<file path="config.mk">
export PLATFORM = asap7
export DESIGN_NAME = fetch_stage
export DESIGN_NICKNAME = d
export VERILOG_FILES = /design/src/rtl/fetch_pkg.sv /design/src/rtl/IF_ID_Reg.sv /design/src/rtl/fetch_stage.sv
export SDC_FILE = /design/constraint.sdc
export NUM_CORES = 1
export LEC_CHECK = 0
export BUFFER_PORTS_ARGS = -buffer_cell BUFx2_ASAP7_75t_R
export CAP_MARGIN = 20
export CORE_AREA = 1 1 16.9 17.1
export CORNER = WC
export CTS_BUF_LIST = BUFx2_ASAP7_75t_R
export CTS_CLUSTER_DIAMETER = 50
export DETAILED_ROUTE_END_ITERATION = 8
export DIE_AREA = 0 0 17.9 18.1
export SETUP_SLACK_MARGIN = 30.0
export SLEW_MARGIN = 5
export SYNTH_ARGS = -nofsm -noshare
export SYNTH_HDL_FRONTEND = slang
export SYNTH_SLANG_ARGS = --single-unit
</file>
<file path="constraint.sdc">
# times in ps, capacitances in fF
create_clock -name clk -period 1245 [get_ports clk]
set_input_delay 62.25 -clock clk [delete_from_list [all_inputs] [get_ports clk]]
set_output_delay 62.25 -clock clk [all_outputs]
set_load 10 [all_outputs]
</file>
<file path="src/rtl/fetch_pkg.sv">
// Shared types and constants for the instruction fetch stage.
// Holds the fetch FSM encoding and the NOP / PC step values used by fetch and IF/ID.
package fetch_pkg;

  typedef enum logic [1:0] {
    IDLE = 2'd0,
    REQ  = 2'd1,
    HOLD = 2'd2,
    DROP = 2'd3
  } fetch_state_t;

  localparam logic [15:0] INST_NOP = 16'h0000;
  localparam logic [15:0] PC_STEP  = 16'd2;

endpackage

</file>
<file path="src/rtl/IF_ID_Reg.sv">
// IF/ID pipeline register: loads on enable, flush inserts a NOP bubble and keeps PC fields.
// Latency 1 cycle; flush overrides enable, and with neither asserted the contents hold.
module IF_ID_Reg
  import fetch_pkg::*;
(
  input  logic        clk,
  input  logic        rst,
  input  logic        i_en,
  input  logic        i_flush,
  input  logic [15:0] i_inst,
  input  logic [15:0] i_pc,
  input  logic [15:0] i_pcplus2,
  output logic [15:0] o_inst,
  output logic [15:0] o_pc,
  output logic [15:0] o_pcplus2,
  output logic        o_vld
);

  always_ff @(posedge clk or negedge rst) begin
    if (!rst) begin
      o_inst    <= INST_NOP;
      o_pc      <= 16'h0000;
      o_pcplus2 <= 16'h0000;
      o_vld     <= 1'b0;
    end else if (i_flush) begin
      o_inst <= INST_NOP;
      o_vld  <= 1'b0;
    end else if (i_en) begin
      o_inst    <= i_inst;
      o_pc      <= i_pc;
      o_pcplus2 <= i_pcplus2;
      o_vld     <= 1'b1;
    end
  end

endmodule

</file>
<file path="src/rtl/fetch_stage.sv">
// Fetch stage: PC, variable-latency imem handshake, one-entry hold buffer and redirect drop.
// One instruction per cycle with zero-latency memory; stallD parks a returned word in HOLD.
module fetch_stage
  import fetch_pkg::*;
#(
  parameter logic [15:0] RESET_PC = 16'h0000
)
(
  input  logic        clk,
  input  logic        rst,
  input  logic        stallD,
  input  logic        flushD,
  input  logic        PCSrcE,
  input  logic [15:0] PCTargetE,
  output logic        imemReq,
  output logic [15:0] imemAddr,
  input  logic [15:0] imemRdata,
  input  logic        imemReady,
  output logic [15:0] inst,
  output logic [15:0] PCPlus2,
  output logic [15:0] PCD,
  output logic        instValidD
);

  fetch_state_t r_state;
  logic [15:0]  r_pcf;
  logic [15:0]  r_tgt;
  logic [15:0]  r_hold_inst;
  logic [15:0]  r_hold_pc;
  logic         r_imem_req;

  fetch_state_t w_state_nxt;
  logic [15:0]  w_pcf_nxt;
  logic [15:0]  w_tgt_nxt;
  logic [15:0]  w_pcf_inc;
  logic         w_hold_ld;
  logic         w_ifid_en;
  logic [15:0]  w_ifid_inst;
  logic [15:0]  w_ifid_pc;
  logic [15:0]  w_ifid_pcplus2;

  assign w_pcf_inc      = r_pcf + PC_STEP;
  assign w_ifid_pcplus2 = w_ifid_pc + PC_STEP;
  assign imemReq        = r_imem_req;
  assign imemAddr       = r_pcf;

  always_comb begin
    w_state_nxt = r_state;
    w_pcf_nxt   = r_pcf;
    w_tgt_nxt   = r_tgt;
    w_hold_ld   = 1'b0;
    w_ifid_en   = 1'b0;
    w_ifid_inst = imemRdata;
    w_ifid_pc   = r_pcf;
    case (r_state)
      IDLE: begin
        // imemReady is ignored here: any request before reset was abandoned
        w_state_nxt = REQ;
        if (PCSrcE) w_pcf_nxt = PCTargetE;
      end
      REQ: begin
        if (imemReady) begin
          if (PCSrcE) begin
            w_pcf_nxt = PCTargetE;
          end else begin
            w_pcf_nxt = w_pcf_inc;
            if (stallD) begin
              w_hold_ld   = 1'b1;
              w_state_nxt = HOLD;
            end else begin
              w_ifid_en = 1'b1;
            end
          end
        end else if (PCSrcE) begin
          w_tgt_nxt   = PCTargetE;
          w_state_nxt = DROP;
        end
      end
      HOLD: begin
        w_ifid_inst = r_hold_inst;
        w_ifid_pc   = r_hold_pc;
        if (PCSrcE) begin
          w_pcf_nxt   = PCTargetE;
          w_state_nxt = REQ;
        end else if (!stallD) begin
          w_ifid_en   = 1'b1;
          w_state_nxt = REQ;
        end
      end
      DROP: begin
        // the address stays on the bus until the stale word returns
        if (imemReady) begin
          w_pcf_nxt   = PCSrcE ? PCTargetE : r_tgt;
          w_state_nxt = REQ;
        end else if (PCSrcE) begin
          w_tgt_nxt = PCTargetE;
        end
      end
      default: w_state_nxt = IDLE;
    endcase
  end

  always_ff @(posedge clk or negedge rst) begin
    if (!rst) begin
      r_state     <= IDLE;
      r_pcf       <= RESET_PC;
      r_tgt       <= 16'h0000;
      r_hold_inst <= INST_NOP;
      r_hold_pc   <= 16'h0000;
      r_imem_req  <= 1'b0;
    end else begin
      r_state    <= w_state_nxt;
      r_pcf      <= w_pcf_nxt;
      r_tgt      <= w_tgt_nxt;
      r_imem_req <= (w_state_nxt == REQ) || (w_state_nxt == DROP);
      if (w_hold_ld) begin
        r_hold_inst <= imemRdata;
        r_hold_pc   <= r_pcf;
      end
    end
  end

  IF_ID_Reg u_if_id (
    .clk       (clk),
    .rst       (rst),
    .i_en      (w_ifid_en),
    .i_flush   (flushD),
    .i_inst    (w_ifid_inst),
    .i_pc      (w_ifid_pc),
    .i_pcplus2 (w_ifid_pcplus2),
    .o_inst    (inst),
    .o_pc      (PCD),
    .o_pcplus2 (PCPlus2),
    .o_vld     (instValidD)
  );

endmodule
</file>
<file path="asap7_excerpts/config.mk">
# Some lines of asap7/config.mk
# A value set with ?= is a default, which the design's own settings replace.
export DONT_USE_CELLS          = *x1p*_ASAP7* *xp*_ASAP7*
export DONT_USE_CELLS          += SDF* ICG*
export IO_PLACER_H             ?= M4
export IO_PLACER_V             ?= M5
export PLACE_DENSITY ?= 0.60
export MIN_ROUTING_LAYER       ?= M2
export MIN_CLK_ROUTING_LAYER   ?= M4
export MAX_ROUTING_LAYER       ?= M7
</file>
<file path="asap7_excerpts/tech.lef">
# Some lines of asap7/lef/asap7_tech_1x_201209.lef
LAYER M1
  TYPE ROUTING ;
  DIRECTION VERTICAL ;
  PITCH 0.036 ;
  WIDTH 0.018 ;
END M1
LAYER M2
  TYPE ROUTING ;
  DIRECTION HORIZONTAL ;
  WIDTH 0.018 ;
  PITCH 0.045 0.036 ;
END M2
LAYER M3
  TYPE ROUTING ;
  DIRECTION VERTICAL ;
  PITCH 0.036 ;
  WIDTH 0.018 ;
END M3
LAYER M4
  TYPE ROUTING ;
  DIRECTION HORIZONTAL ;
  PITCH 0.048 ;
  WIDTH 0.024 ;
END M4
LAYER M5
  TYPE ROUTING ;
  DIRECTION VERTICAL ;
  PITCH 0.048 ;
  WIDTH 0.024 ;
END M5
LAYER M6
  TYPE ROUTING ;
  DIRECTION HORIZONTAL ;
  PITCH 0.064 ;
  WIDTH 0.032 ;
END M6
LAYER M7
  TYPE ROUTING ;
  DIRECTION VERTICAL ;
  PITCH 0.064 ;
  WIDTH 0.032 ;
  TYPE ROUTING ;
  DIRECTION VERTICAL ;
END M7
# Some lines of asap7/lef/asap7sc7p5t_28_R_1x_220121a.lef
SITE asap7sc7p5t
  CLASS CORE ;
  SIZE 0.054 BY 0.270 ;
END asap7sc7p5t
</file>
<file path="asap7_excerpts/setRC.tcl">
# Some lines of asap7/setRC.tcl
# Resistance in kohm and capacitance in fF, per um of wire. Final timing uses extracted values instead.
set_layer_rc -layer M2 -resistance 4.62311E-02 -capacitance 1.84542E-01
set_layer_rc -layer M3 -resistance 3.63251E-02 -capacitance 1.53955E-01
set_layer_rc -layer M4 -resistance 2.03083E-02 -capacitance 1.89434E-01
set_layer_rc -layer M5 -resistance 1.93005E-02 -capacitance 1.71593E-01
set_layer_rc -layer M6 -resistance 1.18619E-02 -capacitance 1.76146E-01
set_layer_rc -layer M7 -resistance 1.25311E-02 -capacitance 1.47030E-01
set_wire_rc -signal -resistance 3.23151E-02 -capacitance 1.73323E-01
set_wire_rc -clock -resistance 5.13971E-02 -capacitance 1.44549E-01
</file>
<file path="asap7_excerpts/cells.lib">
/* Parts of the Liberty data used for synthesis and timing (excerpt, values as in the source). It
   holds, for a selection of cell families, the type with the most instances after synthesis of the
   first run. It also covers part of the worst setup path after layout of the first run. Delay
   tables are given for some arcs of that path. The other tables are samples, cut to their first
   index points. All files have the units and conditions of the first. Everything else is left out.
   */
/* asap7/lib/NLDM/asap7sc7p5t_AO_RVT_SS_nldm_211120.lib.gz */
library (asap7sc7p5t_AO_RVT_SS_nldm_211120) {
  delay_model : table_lookup;
  capacitive_load_unit (1,ff);
  leakage_power_unit : "1pW";
  time_unit : "1ps";
  voltage_unit : "1V";
  input_threshold_pct_fall : 50;
  input_threshold_pct_rise : 50;
  nom_temperature : 100;
  nom_voltage : 0.63;
  output_threshold_pct_fall : 50;
  output_threshold_pct_rise : 50;
  slew_lower_threshold_pct_fall : 10;
  slew_lower_threshold_pct_rise : 10;
  slew_upper_threshold_pct_fall : 90;
  slew_upper_threshold_pct_rise : 90;
  operating_conditions (PVT_0P63V_100C) {
    process : 1;
    temperature : 100;
    voltage : 0.63;
  }
  cell (AO21x1_ASAP7_75t_R) {
    area : 0.08748;
    leakage_power () {
      value : 1595.57;
    }
    pin (Y) {
      direction : output;
      function : "(A1 * A2) + (B)";
    }
    pin (A1) {
      direction : input;
      capacitance : 0.514506;
      rise_capacitance : 0.514506;
      fall_capacitance : 0.50706;
    }
    pin (A2) {
      direction : input;
      capacitance : 0.528252;
      rise_capacitance : 0.528014;
      fall_capacitance : 0.528252;
    }
    pin (B) {
      direction : input;
      capacitance : 0.529141;
      rise_capacitance : 0.525341;
      fall_capacitance : 0.529141;
    }
  }
}
/* asap7/lib/NLDM/asap7sc7p5t_INVBUF_RVT_SS_nldm_220122.lib.gz */
library (asap7sc7p5t_INVBUF_RVT_SS_nldm_211120) {
  cell (BUFx2_ASAP7_75t_R) {
    area : 0.0729;
    leakage_power () {
      value : 1885.9;
    }
    pin (Y) {
      direction : output;
      function : "A";
    }
    pin (A) {
      direction : input;
      capacitance : 0.5065;
      rise_capacitance : 0.5065;
      fall_capacitance : 0.506375;
    }
  }
  cell (INVx1_ASAP7_75t_R) {
    area : 0.04374;
    leakage_power () {
      value : 707.158;
    }
    pin (Y) {
      direction : output;
      function : "!A";
    }
    pin (A) {
      direction : input;
      capacitance : 0.578766;
      rise_capacitance : 0.578766;
      fall_capacitance : 0.578112;
    }
  }
}
/* asap7/lib/NLDM/asap7sc7p5t_SEQ_RVT_SS_nldm_220123.lib */
library (asap7sc7p5t_SEQ_RVT_SS_nldm_220123) {
  lu_table_template (delay_template_7x7) {
    variable_1 : input_net_transition;
    variable_2 : total_output_net_capacitance;
  }
  power_lut_template (passive_power_template_7x1) {
    variable_1 : input_transition_time;
  }
  cell (DFFASRHQNx1_ASAP7_75t_R) {
    area : 0.37908;
    leakage_power () {
      value : 4004.39;
    }
    pin (QN) {
      direction : output;
      function : "IQN";
      timing () {
        related_pin : "CLK";
        timing_sense : non_unate;
        timing_type : rising_edge;
        cell_fall (delay_template_7x7) {
          index_1 ("5, 10, 20, 40, 80, 160, 320");
          index_2 ("0.72, 1.44, 2.88, 5.76, 11.52, 23.04, 46.08");
          values ( \
            "80.3453, 89.6984, 103.894, 124.444, 157.11, 215.258, 327.35", \
            "82.1774, 91.5516, 105.75, 126.286, 158.988, 217.08, 329.112", \
            "85.879, 95.2297, 109.433, 129.978, 162.66, 220.817, 332.963", \
            "92.7843, 102.134, 116.347, 136.878, 169.595, 227.733, 339.94", \
            "103.8, 113.186, 127.4, 147.952, 180.674, 238.76, 350.848", \
            "119.48, 128.851, 143.06, 163.615, 196.357, 254.443, 366.515", \
            "141.763, 151.05, 165.217, 185.76, 218.484, 276.574, 388.898" \
          );
        }
      }
    }
    pin (CLK) {
      direction : input;
      capacitance : 0.433982;
      rise_capacitance : 0.433982;
      fall_capacitance : 0.433396;
      internal_power () {
        when : "(!D * !RESETN * !SETN * !QN)";
        rise_power (passive_power_template_7x1) {
          index_1 ("5, 10, 20");
          values ( \
            "0.212268, 0.210696, 0.208206" \
          );
        }
      }
    }
    pin (D) {
      direction : input;
      capacitance : 0.527811;
      rise_capacitance : 0.527811;
      fall_capacitance : 0.521693;
    }
    pin (RESETN) {
      direction : input;
      capacitance : 0.704025;
      rise_capacitance : 0.704025;
      fall_capacitance : 0.701066;
    }
    pin (SETN) {
      direction : input;
      capacitance : 1.02641;
      rise_capacitance : 1.02641;
      fall_capacitance : 1.0259;
    }
    ff (IQN,IQNN) {
      clear : "!SETN";
      clocked_on : "CLK";
      next_state : "!D";
      preset : "!RESETN";
    }
  }
}
/* asap7/lib/NLDM/asap7sc7p5t_SIMPLE_RVT_SS_nldm_211120.lib.gz */
library (asap7sc7p5t_SIMPLE_RVT_SS_nldm_211120) {
  lu_table_template (delay_template_7x7_x1) {
    variable_1 : input_net_transition;
    variable_2 : total_output_net_capacitance;
  }
  cell (AND3x1_ASAP7_75t_R) {
    area : 0.08748;
    pin (Y) {
      direction : output;
      function : "(A * B * C)";
      timing () {
        related_pin : "C";
        timing_sense : positive_unate;
        timing_type : combinational;
        cell_rise (delay_template_7x7_x1) {
          index_1 ("5, 10, 20, 40, 80, 160, 320");
          index_2 ("0.72, 1.44, 2.88, 5.76, 11.52, 23.04, 46.08");
          values ( \
            "34.1671, 40.0659, 50.325, 69.287, 106.292, 179.949, 327.05", \
            "35.3801, 41.2775, 51.5243, 70.4893, 107.495, 181.143, 328.236", \
            "37.4584, 43.3285, 53.571, 72.5493, 109.565, 183.218, 330.315", \
            "41.2338, 47.1267, 57.3482, 76.3289, 113.352, 187.009, 334.128", \
            "47.3412, 53.3992, 63.8947, 83.0765, 120.132, 193.68, 340.797", \
            "56.6691, 63.0106, 73.7099, 93.0475, 130.483, 204.179, 351.303", \
            "70.0145, 76.8904, 88.2058, 107.824, 145.312, 219.354, 366.719" \
          );
        }
      }
    }
    pin (A) {
      direction : input;
      capacitance : 0.548668;
      rise_capacitance : 0.547046;
      fall_capacitance : 0.548668;
    }
    pin (B) {
      direction : input;
      capacitance : 0.511133;
      rise_capacitance : 0.511133;
      fall_capacitance : 0.501984;
    }
    pin (C) {
      direction : input;
      capacitance : 0.510343;
      rise_capacitance : 0.510343;
      fall_capacitance : 0.499426;
    }
  }
  cell (NAND2x1_ASAP7_75t_R) {
    area : 0.08748;
    leakage_power () {
      value : 1019.9;
    }
    pin (Y) {
      direction : output;
      function : "(!A) + (!B)";
    }
    pin (A) {
      direction : input;
      capacitance : 0.924899;
      rise_capacitance : 0.924899;
      fall_capacitance : 0.89242;
    }
    pin (B) {
      direction : input;
      capacitance : 0.924444;
      rise_capacitance : 0.924352;
      fall_capacitance : 0.924444;
    }
  }
  cell (NOR2x1_ASAP7_75t_R) {
    area : 0.08748;
    pin (Y) {
      direction : output;
      function : "(!A * !B)";
      timing () {
        related_pin : "B";
        timing_sense : negative_unate;
        timing_type : combinational;
        cell_fall (delay_template_7x7_x1) {
          index_1 ("5, 10, 20, 40, 80, 160, 320");
          index_2 ("0.72, 1.44, 2.88, 5.76, 11.52, 23.04, 46.08");
          values ( \
            "10.1934, 13.9223, 20.9734, 34.9962, 62.8774, 118.555, 229.875", \
            "11.8605, 15.5936, 22.746, 36.7519, 64.6009, 120.45, 231.687", \
            "15.4593, 19.281, 26.4083, 40.5106, 68.3756, 124.102, 235.211", \
            "20.5977, 25.8017, 33.9297, 48.0459, 75.9674, 131.651, 242.712", \
            "27.8939, 35.2207, 46.3748, 63.4005, 91.3216, 146.939, 257.706", \
            "38.4387, 48.4326, 64.1508, 87.6635, 122.453, 178.686, 287.481", \
            "53.7454, 67.3051, 89.0294, 120.683, 169.392, 239.551, 352.34" \
          );
        }
      }
    }
    pin (A) {
      direction : input;
      capacitance : 0.940205;
      rise_capacitance : 0.913092;
      fall_capacitance : 0.940205;
    }
    pin (B) {
      direction : input;
      capacitance : 0.955654;
      rise_capacitance : 0.955654;
      fall_capacitance : 0.953931;
    }
  }
}
</file>
* The excerpt's cells in the synthesized netlist of the first run
Instances and area:
- DFFASRHQNx1 | number 114, total area 43.215 um2
- AO21x1 | number 99, total area 8.661 um2
- INVx1 | number 83, total area 3.630 um2
- NAND2x1 | number 66, total area 5.774 um2
- BUFx2 | number 59, total area 4.301 um2
- NOR2x1 | number 58, total area 5.074 um2
- AND3x1 | number 18, total area 1.575 um2
- other types (27) | number 211, total area 23.970 um2
- total | number 708, total area 96.199 um2

* Worst setup path after layout of the first run, arc by arc
Loads are pin plus wire capacitance. Wire resistance can move a delay away from a plain table lookup.
Start of the path: path kind reg2reg, launch clock arrival 121.0 ps
Arc by arc:
- DFFASRHQNx1 | pins CLK->QN, edges rise->fall, input wire delay 0.0 ps, input transition 45.2 ps, fanout 16, load 12.08 fF, arc delay 172.2 ps, arrival at the output 293.2 ps
- BUFx2 | pins A->Y, edges fall->fall, input wire delay 0.2 ps, input transition 152.0 ps, fanout 20, load 12.74 fF, arc delay 94.8 ps, arrival at the output 388.2 ps
- INVx2 | pins A->Y, edges fall->rise, input wire delay 1.6 ps, input transition 77.5 ps, fanout 15, load 10.86 fF, arc delay 65.8 ps, arrival at the output 455.7 ps
- AND3x1 | pins B->Y, edges rise->rise, input wire delay 1.3 ps, input transition 94.3 ps, fanout 9, load 9.98 fF, arc delay 113.6 ps, arrival at the output 570.7 ps
- AND3x1 | pins C->Y, edges rise->rise, input wire delay 0.4 ps, input transition 157.9 ps, fanout 1, load 0.55 fF, arc delay 54.9 ps, arrival at the output 626.0 ps
- BUFx2 | pins A->Y, edges rise->rise, input wire delay 0.0 ps, input transition 20.4 ps, fanout 32, load 27.56 fF, arc delay 111.6 ps, arrival at the output 737.6 ps
- NOR2x1 | pins B->Y, edges rise->fall, input wire delay 5.7 ps, input transition 214.8 ps, fanout 1, load 0.65 fF, arc delay 42.5 ps, arrival at the output 785.9 ps
- AO21x1 | pins B->Y, edges fall->fall, input wire delay 0.1 ps, input transition 45.1 ps, fanout 1, load 0.76 fF, arc delay 40.7 ps, arrival at the output 826.7 ps
End of the path: data arrival time 826.7 ps, data required time 1359.3 ps, path slack 532.6 ps

==> impl_results.md, run 1 <==
* Status: completed
* Fmax at 1404 MHz
* Hold-fix buffers, CTS at 72
* Vias per cell at 6.416
* Synth Register Bits at 114
* N_diodes at 0
* Port bufs at 103
* Tcrit/Tclk final at 0.5722
* Kind of critical path: reg2reg
* Worst-Skew Late Latency at 125 ps
* Tmin final at 712.4 ps
* Library cells used by synthesis at 34
* GR Util All Layers at 0.07296
* Ports at 104
* Starting density of the core at 0.3817
* WP data required at 1359 ps
* Hold WC Path Type: in2reg
* Final TNS setup at 0 ps
* Top delay family on crit path: buffers and inverters
* Main synth FF type: DFFASRHQNx1
* # setup viols final at 0
* TritonCTS Buffers at 17
* Pleak at 1041 nW
* Slew at the pin closest to its max-slew limit at 247.6 ps
* Clock buffer depth at 2
* Fin nets at 1000
* DRT antenna net count at 0
* Async set or reset register ratio after synthesis at 1.000
* Worst path cell trace: BUFx2 -> INVx2 -> AND3x1 -> AND3x1 -> BUFx2 -> NOR2x1 -> AO21x1
* Share of cells above drive strength 1 at 0.3409
* First-pass GRT wire length at 3083 um
* Area delta synth->final at 20.10%
* # rows at 59
* Clock root cell: BUFx2
* Clock-pin transition on the worst setup and hold timing paths at 52 ps
* Layout Skew at 11.46 ps
* CP endpoint kind: flop
* Final Wtd Congestion at 0.5467
* Crit path max fanout at 32
* Post-CTS setup buffer count at 0
* Wl on M2 at 808 um
* Max_slew headroom at 0.2263
* Drt wl/cell at 1.781 um
* Final Hold Vio Count at 0
* Largest net degree at the start of global routing at 75
* Post-DP HPWL at 1383 um
* WL final at 1945 um
* # Max-Cap Violations at 0
* Post-synthesis sequential area ratio at 0.4492
* Leading cell type in the layout, fill and taps excluded: BUFx2
* Tot Pwr at 0.3070 mW
* H-tree Lvls at 4
* Iteration-0 DRC Markers at 148
* Slowest CP cell: DFFASRHQNx1
* Worst vdd ir at 1.452 mV
* TritonCTS clock tree: done
* Die Area at 324.0 um2
* Vias in the first global route at 6273
* Die extent in x at 17.90 um
* Wire length on M4 at 146 um
* Chip height at 18.10 um
* Slew Viols, Final at 0
* Data arrival, critical path at 827 ps
* Via count at 7006
* Yosys warns at 1
* Sink Count at 114
* Startpoint Class: flop
* Post-Synthesis Cell Area at 96.20 um2
* Area of the core at 252.0 um2
* PD cells at 2657 nW/um2
* Fillers at 1387
* RSZ-0062 raised after global routing: no
* DR pass1 iterations at 4
* DR WL M3 at 929 um
* Critical Path Max Stage Delay at 172 ps
* Most frequent cells in the layout: BUFx2, DFFASRHQNx1, TIEHIx1, AO21x1, INVx1
* Mean post-synth cell area at 0.1359 um2
* Grt total ovfl at 0
* Synth Instances at 708
* Remaining DRCs at 0
* Worst path buffer plus inverter count at 3
[cells by family (layout without fill, tap and decap cells)]
kind of cell,Yosys count,in the layout,share of synthesized area
XOR/XNOR,12,12,0.02016
AO/OA/AOI/OAI,215,215,0.2375
flip-flops,114,114,0.4492
other,1,114,0.0004547
buffers and inverters,152,305,0.09366
AND/OR/NAND/NOR,214,214,0.1990
[report_power, final]
group	switching, mW	internal, mW	leakage [nW]
sequential	0.0175	0.101	276
combinational	0.0859	0.0540	735
clock	0.0323	0.0148	29.9
[cell usage after synthesis (5+ instances only)]
library cell / instances / area share
AND2x2: 24 / 0.022
AND3x1: 18 / 0.016
AO21x1: 99 / 0.090
AO22x1: 5 / 0.0068
AO32x1: 6 / 0.0073
AOI21x1: 17 / 0.021
AOI22x1: 6 / 0.0091
BUFx2: 59 / 0.045
BUFx3: 5 / 0.0045
DFFASRHQNx1: 114 / 0.45
INVx1: 83 / 0.038
NAND2x1: 66 / 0.060
NOR2x1: 58 / 0.053
OA211x2: 21 / 0.025
OA21x2: 36 / 0.038
OAI21x1: 8 / 0.0097
OAI22x1: 7 / 0.011
OR2x2: 12 / 0.011
OR3x1: 18 / 0.016
OR4x1: 12 / 0.013
XNOR2x2: 8 / 0.013
[metal layers]
layer,global-route usage,part of all wire,vias up
M1,-,-,2730
M2,0.1768,0.42,3886
M3,0.1401,0.48,311
M4,0.02096,0.075,79
M5,0.02141,0.031,0
M6,0,0,0
M7,0,0,-
[worst paths after layout]
path / from / end / slack, ps / cells past startpoint
min in group asynchronous: rst / u_if_id.o_vld$_DFFE_PN0P_ / 30 / 5
worst min register to register: u_if_id.o_pcplus2[1]$_DFFE_PN0P_ / u_if_id.o_pcplus2[1]$_DFFE_PN0P_ / 83 / 1
max in group asynchronous: rst / imemAddr[5]$_DFFE_PN0P_ / 1099 / 5
worst min-delay path: imemRdata[8] / r_hold_inst[8]$_DFFE_PN0P_ / 13 / 4
worst max-delay path: r_state[0]$_DFF_PN0_ / r_hold_inst[4]$_DFFE_PN0P_ / 533 / 7
worst max register to register: r_state[0]$_DFF_PN0_ / r_hold_inst[4]$_DFFE_PN0P_ / 533 / 7
[state kept, by name (all words and copies together) (netlist names)]
signal             count
r_hold_pc             16
u_if_id.o_vld          1
r_tgt                 16
r_state                2
u_if_id.o_pcplus2     16
imemAddr              16
u_if_id.o_pc          15
u_if_id.o_inst        16
r_hold_inst           16
[per-stage QoR]
stage	area, um2	hold slack, ps	cells	utilization	setup slack (ps)
after floorplan	101.1	34.00	821	-	746.9
after CTS	115.1	4.068	1086	0.4566	535.1
after detailed placement	107.5	85.32	983	0.4267	537.9
after global routing	115.5	0.1579	1092	0.4584	502.1
final	115.5	12.82	1092	0.4584	532.6
after global placement	107.5	84.21	983	0.4267	545.1
[worst register-to-register path: stages (launching register included)]
cell and delay, ps:
DFFASRHQNx1 172, BUFx2 95, INVx2 67, AND3x1 115, AND3x1 55, BUFx2 112
NOR2x1 48, AO21x1 41
[final cells by class]
class	instances	area [um2]	share of cell area
multi-input cells	441	43.94	0.3804
clock inverters	12	0.8456	0.007320
tie cells	114	4.986	0.04316
flip-flops and latches	114	43.22	0.3741
repair buffers	190	14.03	0.1214
clock buffers	19	1.385	0.01199
inverters	84	3.689	0.03193
well taps	118	3.441	0.02978
Power figures use the tool's default switching activity.
==> run 2: changes to the inputs <==
==> constraint.sdc (replaced) <==
# times in ps, capacitances in fF
create_clock -name clk -period 725 [get_ports clk]
set_input_delay 36.25 -clock clk [delete_from_list [all_inputs] [get_ports clk]]
set_output_delay 36.25 -clock clk [all_outputs]
set_load 10 [all_outputs]
==> run 2 against run 1 <==
Compared with the run above:
- cell area increased by 3.8%
- critical path depth unchanged
- worst hold slack got worse by 3.8 ps
- final cell count increased by 5.2%
- sequential power increased by 72%
- core utilization increased by 1.7 points
- die area unchanged
- flip-flop and latch count unchanged
- first-iteration DRC count increased by 40%
- combinational power increased by 79%
- largest power group unchanged
- highest routed layer unchanged
==> impl_results.md, run 2 (synthesized netlist as in run 1, its figures left out) <==
* Clock buffer depth at 2 (unchanged)
* Fin nets at 1056 (+5.6%)
* Net Switching at 0.2400 mW (+77%)
* H-tree Lvls at 4 (unchanged)
* Data arrival, critical path at 686 ps (-141 ps)
* Post-CTS setup buffer count at 0 (unchanged)
* Iteration-0 DRC Markers at 207 (+40%)
* Via count at 7136 (+1.9%)
* Post-route cell area at 119.9 um2 (+3.8%)
* Tmin final at 567.4 ps (-145.1 ps)
* DRT antenna net count at 0 (unchanged)
* Critical Path Max Stage Delay at 125 ps (-47 ps)
* Worst-Skew Late Latency at 126 ps (about the same)
* Fin util at 0.4758 (+0.01741)
* First-pass GRT wire length at 3221 um (+4.5%)
* Leading cell type in the layout, fill and taps excluded: BUFx2
* # setup viols final at 0 (unchanged)
* Clock network power share at 0.159 (+0.006)
* DR pass1 iterations at 3 (-1)
* Die Area at 324.0 um2 (unchanged)
* Clock root cell: BUFx2
* Logic pwr share at 0.464 (+0.006)
* TritonCTS Buffers at 17 (unchanged)
* Hold WC Path Type: in2reg
* Layout Skew at 13.00 ps (+1.536 ps)
* RR Endpoint: r_hold_inst[14]$_DFFE_PN0P_
* WL final at 2000 um (+2.8%)
* Tcrit/Tclk final at 0.7826 (+0.2103)
* Sequential share of power at 0.377 (-0.011)
* Drt wl/cell at 1.741 um (-2.3%)
* Crit path max fanout at 32 (unchanged)
* Reg2reg setup slack at 158 ps (-375 ps)
* Share of cells above drive strength 1 at 0.3773 (+0.03644)
* Switch share at 0.4426 (about the same)
* Slowest CP cell: AND3x1
* Final Wtd Congestion at 0.5526 (+1.1%)
* Worst vdd ir at 2.331 mV (+61%)
* Vias in the first global route at 6479 (+3.3%)
* R2R depth at 7 (unchanged)
* RSZ-0062 raised after global routing: no
* Largest net degree at the start of global routing at 75 (unchanged)
* Startpoint Class: flop
* Status: completed
* Worst R2R Start: r_state[1]$_DFF_PN0_
* CP endpoint kind: flop
* Worst Hold Path EP: imemAddr[1]$_DFFE_PN0P_
* Dpl cell area at 107.8 um2 (+0.28%)
* Slew at the pin closest to its max-slew limit at 248.4 ps (+0.8414 ps)
* # Max-Cap Violations at 0 (unchanged)
* Starting density of the core at 0.3817 (unchanged)
* PD cells at 4523 nW/um2 (+70%)
* Remaining DRCs at 0 (unchanged)
* Final Hold Vio Count at 0 (unchanged)
* Worst hold path depth at 5 (+1)
* Clock-pin transition on the worst setup and hold timing paths at 51 ps (about the same)
* Internal power at 0.3012 mW (+77%)
* Area of the core at 252.0 um2 (unchanged)
* Worst path cell trace: BUFx2 -> AND3x1 -> AND3x1 -> BUFx3 -> NOR2x1 -> AO21x1 -> BUFx2
* WP data required at 844 ps (-516 ps)
* GR Util All Layers at 0.07613 (+0.003167)
* Area delta synth->final at 24.66%
* TritonCTS clock tree: done
* Ports at 104 (unchanged)
* Die extent in x at 17.90 um (unchanged)
* Post-DP HPWL at 1387 um (+0.27%)
* Sink Count at 114 (unchanged)
* Kind of critical path: reg2reg
* Max_slew headroom at 0.2237 (-0.002630)
* N_diodes at 0 (unchanged)
* # rows at 59 (unchanged)
* Fmax at 1763 MHz (+26%)
* Chip height at 18.10 um (unchanged)
* Slew Viols, Final at 0 (unchanged)
* Most frequent cells in the layout: BUFx2, DFFASRHQNx1, TIEHIx1, AO21x1, INVx1
* Final TNS setup at 0 ps (unchanged)
* Pleak at 1107 nW (+6.4%)
* Port bufs at 103 (unchanged)
* Hold Startpoint: PCTargetE[1]
* Fillers at 1378 (-0.65%)
* Grt total ovfl at 0 (unchanged)
* Hold-fix buffers, CTS at 113 (+57%)
* Vias per cell at 6.211 (-3.2%)
==> run 2: area by class of cell <==
| cell class | instances | area [um2] | share of cell area |
|---|---|---|---|
| clock inverter | 14 | 1.108 | 0.009240 |
| clock buffer | 18 | 1.312 | 0.01094 |
| tap | 118 | 3.441 | 0.02869 |
| multi-input combinational | 441 | 43.94 | 0.3664 |
| inverter | 84 | 3.689 | 0.03076 |
| sequential | 114 | 43.22 | 0.3604 |
| tie | 114 | 4.986 | 0.04158 |
| timing repair buffer | 246 | 18.23 | 0.1520 |
==> run 2: power groups by stage <==
stage                     registers, mW  clock network (mW)  logic (mW)
after floorplan                   0.202                   0       0.204
after global placement            0.208                   0       0.236
after detailed placement          0.209                   0       0.237
after CTS                         0.205              0.0879       0.252
after global routing              0.207              0.0936       0.262
final                             0.205              0.0862       0.252
==> run 2: worst max-delay path by stage <==
stage / start / end / slack [ps] / cells after the start
CTS: r_state[1]$_DFF_PN0_ / r_hold_inst[14]$_DFFE_PN0P_ / 157 / 6
global placement: r_state[1]$_DFF_PN0_ / u_if_id.o_pcplus2[13]$_DFFE_PN0P_ / 184 / 7
finish: r_state[1]$_DFF_PN0_ / r_hold_inst[14]$_DFFE_PN0P_ / 158 / 7
detailed placement: r_state[1]$_DFF_PN0_ / u_if_id.o_pcplus2[13]$_DFFE_PN0P_ / 180 / 7
global route: r_state[1]$_DFF_PN0_ / r_hold_inst[4]$_DFFE_PN0P_ / 129 / 7
floorplan: imemAddr[4]$_DFFE_PN0P_ / imemAddr[15]$_DFFE_PN0P_ / 227 / 8
==> run 2: worst max-delay path: cells and delay by family (launching register included) <==
family | cells | cell delay (ps)
flops | 1 | 95
compound gates | 1 | 37
buf+inv | 3 | 203
simple gates | 3 | 216
==> run 2: routing by layer <==
metal  vias to the layer above  track usage  wire [um]
M4                          72      0.02228        142
M7                           -            0          0
M3                         332       0.1467        944
M5                           0      0.02015         59
M2                        3890       0.1854        853
M6                           0            0          0
M1                        2842            -          -
==> run 2: metrics by stage <==
stage / power (mW) / hold slack [ps] / std cells / worst slack [ps]
after global placement: 0.4441 / 60.36 / 986 / 183.9
final: 0.5424 / 9.024 / 1149 / 157.6
after CTS: 0.5441 / 0.1605 / 1131 / 156.6
after detailed placement: 0.4451 / 60.68 / 986 / 179.6
after floorplan: 0.4056 / 8.002 / 821 / 226.9
after global routing: 0.5634 / 0.1263 / 1149 / 129.5
==> run 3: changes to the inputs <==
==> constraint.sdc (replaced) <==
# times in ps, capacitances in fF
create_clock -name clk -period 510 [get_ports clk]
set_input_delay 25.5 -clock clk [delete_from_list [all_inputs] [get_ports clk]]
set_output_delay 25.5 -clock clk [all_outputs]
set_load 10 [all_outputs]
==> run 3 against run 2 <==
Compared with the run above:
- wire length increased by 6.1%
- critical endpoint is now u_if_id.o_pcplus2[13]$_DFFE_PN0P_
- clock skew decreased by 0.78 ps
- die area unchanged
- power increased by 43%
- worst hold slack improved by 4.8 ps
- first-iteration DRC count decreased by 25%
- largest cell class unchanged
- combinational power increased by 48%
- fmax increased by 18%
- critical path depth decreased by 1
- cell area increased by 4.8%
- register-to-register slack got worse by 130 ps
- flip-flop and latch count unchanged
- critical path type unchanged
==> impl_results.md, run 3 (synthesized netlist as in run 1, its figures left out) <==
* Fin nets at 1120 (+6.1%)
* Largest net degree at the start of global routing at 63 (-16%)
* Logic pwr share at 0.480 (+0.016)
* Slew Viols, Final at 0 (unchanged)
* WP data required at 608 ps (-235 ps)
* # Max-Cap Violations at 0 (unchanged)
* # rows at 59 (unchanged)
* Clock network power share at 0.156 (-0.003)
* Leading cell type in the layout, fill and taps excluded: BUFx2
* Data arrival, critical path at 577 ps (-109 ps)
* Hold WC Path Type: in2reg
* Die Area at 324.0 um2 (unchanged)
* Slowest CP cell: DFFASRHQNx1
* CP endpoint kind: flop
* Internal power at 0.4328 mW (+44%)
* Sink Count at 114 (unchanged)
* PD cells at 6188 nW/um2 (+37%)
* Non-Filler Instances at 1213 (+5.6%)
* Worst vdd ir at 3.397 mV (+46%)
* Remaining DRCs at 0 (unchanged)
* Critical Path Max Stage Delay at 121 ps (-4 ps)
* Ports at 104 (unchanged)
* Fmax at 2087 MHz (+18%)
* Most frequent cells in the layout: BUFx2, DFFASRHQNx1, TIEHIx1, AO21x1, INVx1
* RSZ-0062 raised after global routing: yes
* Worst-Skew Late Latency at 126 ps (about the same)
* Vias in the first global route at 6866 (+6.0%)
* Tmin final at 479.1 ps (-88.27 ps)
* Area of the core at 252.0 um2 (unchanged)
* Wire length on M4 at 160 um (+13%)
* Die extent in x at 17.90 um (unchanged)
* Clock buffer depth at 2 (unchanged)
* TritonCTS Buffers at 17 (unchanged)
* DR pass1 iterations at 4 (+1)
* Tcrit/Tclk final at 0.9394 (+0.1568)
* Final Hold Vio Count at 0 (unchanged)
* Slew at the pin closest to its max-slew limit at 151.3 ps (-97.12 ps)
* TritonCTS clock tree: done
* DRT antenna net count at 0 (unchanged)
* Crit path max fanout at 11 (-66%)
* Wl on M2 at 868 um (+1.8%)
* Share of cells above drive strength 1 at 0.4174 (+0.04005)
* Switch share at 0.4417 (-0.0008706)
* Kind of critical path: reg2reg
* N_diodes at 0 (unchanged)
* Sequential share of power at 0.364 (-0.013)
* Clock root cell: BUFx2
* Status: completed
* First-pass GRT wire length at 3363 um (+4.4%)
* Startpoint Class: flop
* Net Switching at 0.3434 mW (+43%)
* Post-DP HPWL at 1443 um (+4.0%)
* Uppermost routed layer: M5
* Vias per cell at 6.201 (-0.15%)
* Worst path cell trace: BUFx10 -> AO21x1 -> AO221x1 -> OR4x2 -> NOR3x1 -> OA31x2
* GR Util All Layers at 0.08004 (+0.003913)
* Max_slew headroom at 0.5272 (+0.3035)
* # setup viols final at 0 (unchanged)
* Chip height at 18.10 um (unchanged)
* Iteration-0 DRC Markers at 155 (-25%)
* Final Wtd Congestion at 0.5614 (+1.6%)
* DR WL M3 at 1022 um (+8.3%)
* Via count at 7522 (+5.4%)
* Drt wl/cell at 1.749 um (+0.50%)
* Starting density of the core at 0.3817 (unchanged)
* Port bufs at 103 (unchanged)
* H-tree Lvls at 4 (unchanged)
* Layout Skew at 12.22 ps (-0.7761 ps)
* Pleak at 1224 nW (+11%)
* Placed cells at 1011 (+2.5%)
* Area delta synth->final at 30.58%
* Final TNS setup at 0 ps (unchanged)
* Grt total ovfl at 0 (unchanged)
* WL final at 2122 um (+6.1%)
* Clock-pin transition on the worst setup and hold timing paths at 57 ps (+7 ps)
[run 3: area by class of cell]
| type | count | area, um2 |
|---|---|---|
| tie cells | 114 | 4.986 |
| flip-flops and latches | 114 | 43.22 |
| clock inverters | 15 | 1.137 |
| well taps | 118 | 3.441 |
| inverters | 84 | 3.718 |
| repair buffers | 310 | 23.90 |
| clock buffers | 17 | 1.239 |
| fillers | 1417 | 126.4 |
| multi-input cells | 441 | 43.99 |
[run 3: stage by stage]
step                hold WS [ps]  area (um2)  worst slack [ps]  total power, mW  utilization
floorplan                 -2.748       101.2             11.89           0.5764            -
global placement           49.39       110.3             30.03           0.6385       0.4375
detailed placement         50.89       110.3             21.37           0.6401       0.4375
CTS                       0.2749       124.1             30.23           0.7796       0.4922
global route              0.5323       125.6             19.67           0.8071       0.4984
finish                     13.85       125.6             30.92           0.7773       0.4984
[run 3: path summary, 6_finish.rpt]
check,startpoint,to,slack [ps],cells after the start
min,PCTargetE[14],imemAddr[14]$_DFFE_PN0P_,14,6
max,r_state[0]$_DFF_PN0_,u_if_id.o_pcplus2[13]$_DFFE_PN0P_,31,6
max reg2reg,r_state[0]$_DFF_PN0_,u_if_id.o_pcplus2[13]$_DFFE_PN0P_,31,6
min reg2reg,u_if_id.o_pc[6]$_DFFE_PN0P_,u_if_id.o_pc[6]$_DFFE_PN0P_,81,1
min in group asynchronous,rst,r_tgt[9]$_DFFE_PN0P_,23,6
max in group asynchronous,rst,r_tgt[10]$_DFFE_PN0P_,369,7
[run 3: repair_timing]
item / in CTS / in global routing
endpoints found under the hold margin: 137 / 10
setup buffers: 10 / 10
pin swaps: 3 / 10
endpoints found under the setup margin: 32 / 67
gates cloned: 1 / 0
hold buffers: 141 / 8
[run 3: power by group through the flow]
stage | combinational [mW] | clock [mW] | sequential [mW]
after global placement | 0.350 | 0 | 0.288
after floorplan | 0.290 | 0 | 0.286
after global routing | 0.389 | 0.132 | 0.286
after CTS | 0.372 | 0.124 | 0.283
final | 0.373 | 0.121 | 0.283
after detailed placement | 0.352 | 0 | 0.288
[run 3: metal layers]
layer / GRT usage / vias up
M1: - / 2971
M2: 0.1913 / 4141
M3: 0.1560 / 334
M4: 0.02312 / 76
M5: 0.02305 / 0
M6: 0 / 0
M7: 0 / -
[run 3: worst max-delay path: cells and delay by family, from the launching register on]
kind	cells	cell delay [ps]
buffers and inverters	1	53
flip-flops	1	121
AO/OA/AOI/OAI	3	152
AND/OR/NAND/NOR	2	123
